<file path="src/rtl/a21_keypad_pkg.sv">
// a21_keypad_pkg: keypad matrix geometry and 16-bit key-vector helpers
package a21_keypad_pkg;
    localparam int N_COLS = 4;
    localparam int N_ROWS = 4;
    localparam int KEY_W  = 4;

    function automatic logic is_onehot16(input logic [15:0] v);
        return v != 16'h0 && (v & (v - 16'h1)) == 16'h0;
    endfunction

    function automatic logic [KEY_W-1:0] enc16(input logic [15:0] v);
        enc16 = '0;
        for (int i = 0; i < 16; i++)
            if (v[i]) enc16 = KEY_W'(i);
    endfunction
endpackage

</file>
<file path="src/rtl/a21_prescaler.sv">
// a21_prescaler: free-running divider, tick high for one clock every PRESCALE+1 clocks
module a21_prescaler #(
    parameter int PRESCALE = 10000
) (
    input  logic CLK,
    input  logic RSTn,
    output logic tick
);
    localparam int W = PRESCALE > 0 ? $clog2(PRESCALE + 1) : 1;

    logic [W-1:0] count;

    assign tick = count == W'(PRESCALE);

    always_ff @(posedge CLK or negedge RSTn)
        if (!RSTn) count <= '0;
        else       count <= tick ? '0 : count + 1'b1;
endmodule

</file>
<file path="src/rtl/a21_keypad_scan.sv">
// a21_keypad_scan: 4x4 keypad column scanner with whole-frame debounce and
// single-press events for the game logic.
module a21_keypad_scan
    import a21_keypad_pkg::*;
#(
    parameter int PRESCALE       = 10000,
    parameter int DEBOUNCE_SCANS = 4
) (
    input  logic              CLK,
    input  logic              RSTn,
    input  logic [N_ROWS-1:0] rowIn,
    output logic [N_COLS-1:0] colOut,
    output logic [KEY_W-1:0]  keyCode,
    output logic              keyValid,
    output logic              keyHeld
);
    localparam logic [3:0] CNT_MAX = 4'(DEBOUNCE_SCANS - 1);

    logic        tick;
    logic [3:0]  row_meta, row_sync;
    logic [1:0]  col;
    logic [15:0] frame, full, cand, stable;
    logic [3:0]  cnt, cnt_inc;
    logic        match, accept;

    a21_prescaler #(.PRESCALE(PRESCALE)) u_pre (.CLK(CLK), .RSTn(RSTn), .tick(tick));

    assign colOut = ~(4'b0001 << col);

    // full is the frame as it will look after this tick's capture, so the
    // completing tick debounces a frame that includes column 3
    always_comb begin
        full = frame;
        full[{col, 2'b00} +: 4] = ~row_sync;
        cnt_inc = cnt == CNT_MAX ? cnt : cnt + 4'd1;
        match = full == cand;
        accept = match && cnt_inc == CNT_MAX && full != stable;
    end

    always_ff @(posedge CLK or negedge RSTn)
        if (!RSTn) begin
            row_meta <= '0;
            row_sync <= '0;
            col      <= '0;
            frame    <= '0;
            cand     <= '0;
            cnt      <= '0;
            stable   <= '0;
            keyCode  <= '0;
            keyValid <= 1'b0;
            keyHeld  <= 1'b0;
        end else begin
            row_meta <= rowIn;
            row_sync <= row_meta;
            keyValid <= 1'b0;
            if (tick) begin
                frame <= full;
                col   <= col + 2'd1;
                if (col == 2'd3) begin
                    cand <= full;
                    cnt  <= match ? cnt_inc : 4'd0;
                    if (accept) begin
                        stable  <= full;
                        keyHeld <= |full;
                        // only a lone key pressed from an all-released matrix is an event
                        if (stable == 16'h0 && is_onehot16(full)) begin
                            keyValid <= 1'b1;
                            keyCode  <= enc16(full);
                        end
                    end
                end
            end
        end
endmodule

</file>
<file path="config.mk">
export PLATFORM = ihp-sg13g2
export DESIGN_NAME = a21_keypad_scan
export DESIGN_NICKNAME = d
export VERILOG_FILES = /design/src/rtl/a21_keypad_pkg.sv /design/src/rtl/a21_prescaler.sv /design/src/rtl/a21_keypad_scan.sv
export SDC_FILE = /design/constraint.sdc
export NUM_CORES = 1
export LEC_CHECK = 0
export BUFFER_PORTS_ARGS = -buffer_cell sg13g2_buf_4
export CAP_MARGIN = 20
export CORE_ASPECT_RATIO = 0.75
export CORE_MARGIN = 20
export CORE_UTILIZATION = 54
export CTS_BUF_LIST = sg13g2_buf_8
export CTS_CLUSTER_DIAMETER = 50
export DETAILED_ROUTE_END_ITERATION = 10
export PLACE_DENSITY_LB_ADDON = 0.25
export SYNTH_ARGS = -nofsm -noshare
export SYNTH_HDL_FRONTEND = slang
export SYNTH_SLANG_ARGS = --single-unit
</file>
<file path="constraint.sdc">
create_clock -name CLK -period 1.65 [get_ports CLK]
set_input_delay 0.0825 -clock CLK [delete_from_list [all_inputs] [get_ports CLK]]
set_output_delay 0.0825 -clock CLK [all_outputs]
set_load 0.1 [all_outputs]
</file>
==> key figures <==
Floorplan
  • Ports: 16
  • Die X: roughly 200 µm
  • Die Y: about 160 µm
  • Initial core utilization: a little under three fifths
  • Tap Cells: 0
  • Die footprint: about 31000 µm²
  • Row count: 30
  • Core area: 17600 µm²

Setup path
  • Critical-path cell list: and2_2 -> inv_8 -> mux2_2 -> o21ai_1 -> nand4_1 -> a221oi_1 -> nand4_1 -> buf_4 -> mux2_1
  • Crit path largest cell delay: 0.25 ns
  • CP startpoint kind: flop
  • CP Capture Type: flop
  • Crit Path Category: reg2reg
  • Critical path fanouts, max: 8
  • Worst R2R Path Depth: 9
  • Critical Path RT: 1.77 ns
  • R2R setup slack: -0.13 ns
  • Worst path slowest cell: dfrbpq_2
  • Crit path top cell by count: nand4_1
  • CP Data Arrival Time: between 1.5 and 2 ns
  • Reg2Reg Launch Point: col[0]$_DFFE_PN0P_
  • Reg2reg end: keyCode[2]$_DFFE_PN0P_

Timing
  • TNS Setup: -1.88 ns
  • Unrepaired setup endpoints after global routing: yes
  • Worst-margin pin slew: about 0.30 ns
  • Peak Freq: around 560 MHz
  • Final period util: 108%
  • Final WS setup: -0.129 ns
  • Max-fanout violation count: 1
  • Final setup violation count: 25
  • Max-Slew Margin vs Limit: between 80% and 90%
  • Count of final max-slew check failures: 0
  • Final Hold Vio Count: 0
  • Min cycle time layout: roughly 1.8 ns
  • Clock skew: around 0.0036 ns

Synth
  • Syn. warnings: 1
  • Yosys cell types: 39
  • Seq cells post-synth: 82
  • Syn_nets: roughly 630
  • Post-Syn Area: slightly below 10000 µm²
  • Cells after synthesis: around 630
  • Seq/Total Area, Yosys: between 40% and 50%
  • Mean Syn Cell Area: ~16 µm²

Global routing
  • Vias in the first global route: 5510
  • Tot GR Track Use: 10.6%
  • Largest net degree at the start of global routing: 17
  • Total gr overflow: 0
  • Initial antenna violation count: 0
  • First-pass GRT wire length: between 30000 and 40000 µm

Route
  • Aggregate routed wire length: between 20000 and 25000 µm
  • DR WL Metal3: between 10000 and 15000 µm
  • Initial DRC count: 433
  • # DRC: 0
  • WL Metal4: 1960 µm
  • DR vias: between 5000 and 6000
  • Final antenna-violating net count: 0
  • Pre-antenna DRT Iters: 5
  • Vias per cell: 6.66
  • WL per Instance: roughly 29 µm
  • WL Metal2: roughly 11000 µm

Placement
  • Dpl hpwl: between 15000 and 20000 µm
  • Port Buffer Count: 15
  • Dpl cell area: between 10000 and 15000 µm²
  • Final Wtd Congestion: roughly 0.57

Layout
  • # diodes: 0
  • Nets@finish: 832
  • Area growth from synthesis to layout: 21.0%
  • Final instance area: ~12000 µm²
  • Filler cell count: between 800 and 900
  • Share of post-route cells with drive strength above 1: 14.1%

Pwr
  • Final Power: 4.18 mW
  • Leakage: between 400 and 500 nW
  • Pwr dens: approximately 350 nW/µm²
  • Maximum VDD drop: 9900 µV

Job
  • Max-Cap Viols: 0

Clocking
  • Cts bufs inserted: 17
  • Reg clk slew, reported paths: 0.03 ns
  • CTS tree: built
  • Skew-Pair Late Insertion Delay: between 0.2 and 0.25 ns
  • Htree depth: 4
  • Number of clock sinks: 82
  • Deepest clock path buffer count: 2
  • Clock root buffer master: buf_8

Min path
  • Hold Crit Class: in2async

Status
  • Status: finished with violations
  • Failing checks: fanout limit, setup timing
-- per-layer routing --
| metal | GRT usage, % | part of all wire, % |
|---|---|---|
| Metal2 | 25.0 | 44 |
| Metal3 | 18.0 | 47 |
| Metal4 | 0.446 | 8.1 |
| Metal5 | 0.0674 | 1.1 |
-- sequential cells by signal, summed over array words and instances, names as in the netlist --
signal	count
u_pre.count	14
row_sync	4
cnt	4
row_meta	4
col	2
frame	16
stable	16
keyValid	1
keyCode	4
cand	16
keyHeld	1
-- report_power, final --
part           internal [mW]  total [mW]  switching (mW)
logic                 0.0625       0.152          0.0890
clock network          0.776        1.34           0.564
registers               2.68        2.69         0.00677
-- placed cells by master (no fill, tap or decap), types with 8 or more instances in the layout --
cell | Yosys | final
a21oi_1 | 30 | 27
a22oi_1 | 16 | 16
and2_1 | 18 | 17
buf_1 | 20 | 166
buf_2 | 13 | 29
buf_4 | 9 | 22
buf_8 | 9 | 30
dfrbpq_1 | 82 | 76
inv_1 | 25 | 39
mux2_1 | 51 | 46
nand2_1 | 56 | 56
nand2b_1 | 19 | 19
nand3_1 | 16 | 16
nand3b_1 | 8 | 8
nand4_1 | 18 | 18
nor2_1 | 41 | 37
nor2b_1 | 15 | 15
nor3_1 | 8 | 8
nor4_1 | 15 | 13
o21ai_1 | 65 | 65
or2_1 | 13 | 13
xnor2_1 | 26 | 26
xor2_1 | 11 | 11
-- through the flow --
step | setup slack [ns] | cells | utilization (%) | hold WS (ns)
6_report | -0.129 | 838 | 67.6 | 0.0758
5_1_grt | -0.218 | 838 | 67.6 | 0.0587
4_1_cts | -0.100 | 835 | 67.0 | 0.0629
3_5_place_dp | -0.262 | 791 | 62.8 | 0.175
3_3_place_gp | -0.203 | 791 | 62.8 | 0.175
2_1_floorplan | 0.0127 | 625 | - | 0.115
-- what timing repair did --
| action | CTS | global route |
|---|---|---|
| setup buffers | 9 | 3 |
| endpoints found under the setup margin | 26 | 26 |
| pin swaps | 18 | 17 |
| gates cloned | 0 | 0 |
| resized for setup | 27 | 18 |
| hold buffers | 4 | 0 |
| endpoints found under the hold margin | 4 | 0 |
-- synthesized netlist by cell type --
master | instances | area (µm²)
a21o_1 | 6 | 76.2
a21oi_1 | 30 | 272
a221oi_1 | 5 | 72.6
a22oi_1 | 16 | 174
and2_1 | 18 | 163
and2_2 | 1 | 10.9
and3_1 | 3 | 38.1
and3_2 | 1 | 12.7
and4_1 | 7 | 102
buf_1 | 20 | 145
buf_16 | 1 | 45.4
buf_2 | 13 | 118
buf_4 | 9 | 131
buf_8 | 9 | 212
dfrbpq_1 | 82 | 4020
inv_1 | 25 | 136
inv_2 | 2 | 14.5
inv_4 | 1 | 10.9
inv_8 | 1 | 18.1
mux2_1 | 51 | 925
mux2_2 | 2 | 39.9
nand2_1 | 56 | 406
nand2b_1 | 19 | 172
nand3_1 | 16 | 145
nand3b_1 | 8 | 102
nand4_1 | 18 | 196
nor2_1 | 41 | 298
nor2b_1 | 15 | 136
nor2b_2 | 2 | 25.4
nor3_1 | 8 | 72.6
nor3_2 | 1 | 16.3
nor4_1 | 15 | 163
nor4_2 | 5 | 109
o21ai_1 | 65 | 590
or2_1 | 13 | 118
or3_1 | 2 | 25.4
or4_1 | 1 | 14.5
xnor2_1 | 26 | 377
xor2_1 | 11 | 160
-- worst max path at each step --
stage                                   from                     end  slack (ns)  cells after the start
after floorplan           col[0]$_DFFE_PN0P_     keyHeld$_DFFE_PN0P_        0.01                     12
after global placement    col[0]$_DFFE_PN0P_      keyValid$_DFF_PN0_       -0.20                     11
after detailed placement  col[0]$_DFFE_PN0P_   stable[4]$_DFFE_PN0P_       -0.26                     11
after CTS                 col[0]$_DFFE_PN0P_  keyCode[3]$_DFFE_PN0P_       -0.10                      9
after global routing      col[0]$_DFFE_PN0P_  keyCode[3]$_DFFE_PN0P_       -0.22                     11
final                     col[0]$_DFFE_PN0P_  keyCode[2]$_DFFE_PN0P_       -0.13                      9
-- cell families after synthesis --
| logic type | synth area share [%] |
|---|---|
| and+or+nand+nor | 23.6 |
| xor gates and xnor gates | 5.45 |
| DFF | 40.7 |
| buffers and inverters | 8.43 |
| AOI/OAI and AO/OA | 12.0 |
| muxes | 9.79 |
-- final cells by class --
type | instances | area (µm²) | share of cell area (%)
timing repair buffer | 234 | 2160 | 18.1
multi-input combinational | 462 | 5080 | 42.6
sequential | 82 | 4030 | 33.8
clock buffer | 17 | 401 | 3.36
inverter | 29 | 187 | 1.57
clock inverter | 14 | 76.2 | 0.639
-- worst max-delay path: cells and delay by family, from the launching register on --
kind	cells	cell delay, ns
and+or+nand+nor	3	0.55
DFF	1	0.25
AOI/OAI and AO/OA	2	0.37
muxes	2	0.32
buffers and inverters	2	0.18
No activity file was read; power rests on OpenSTA's default activity.
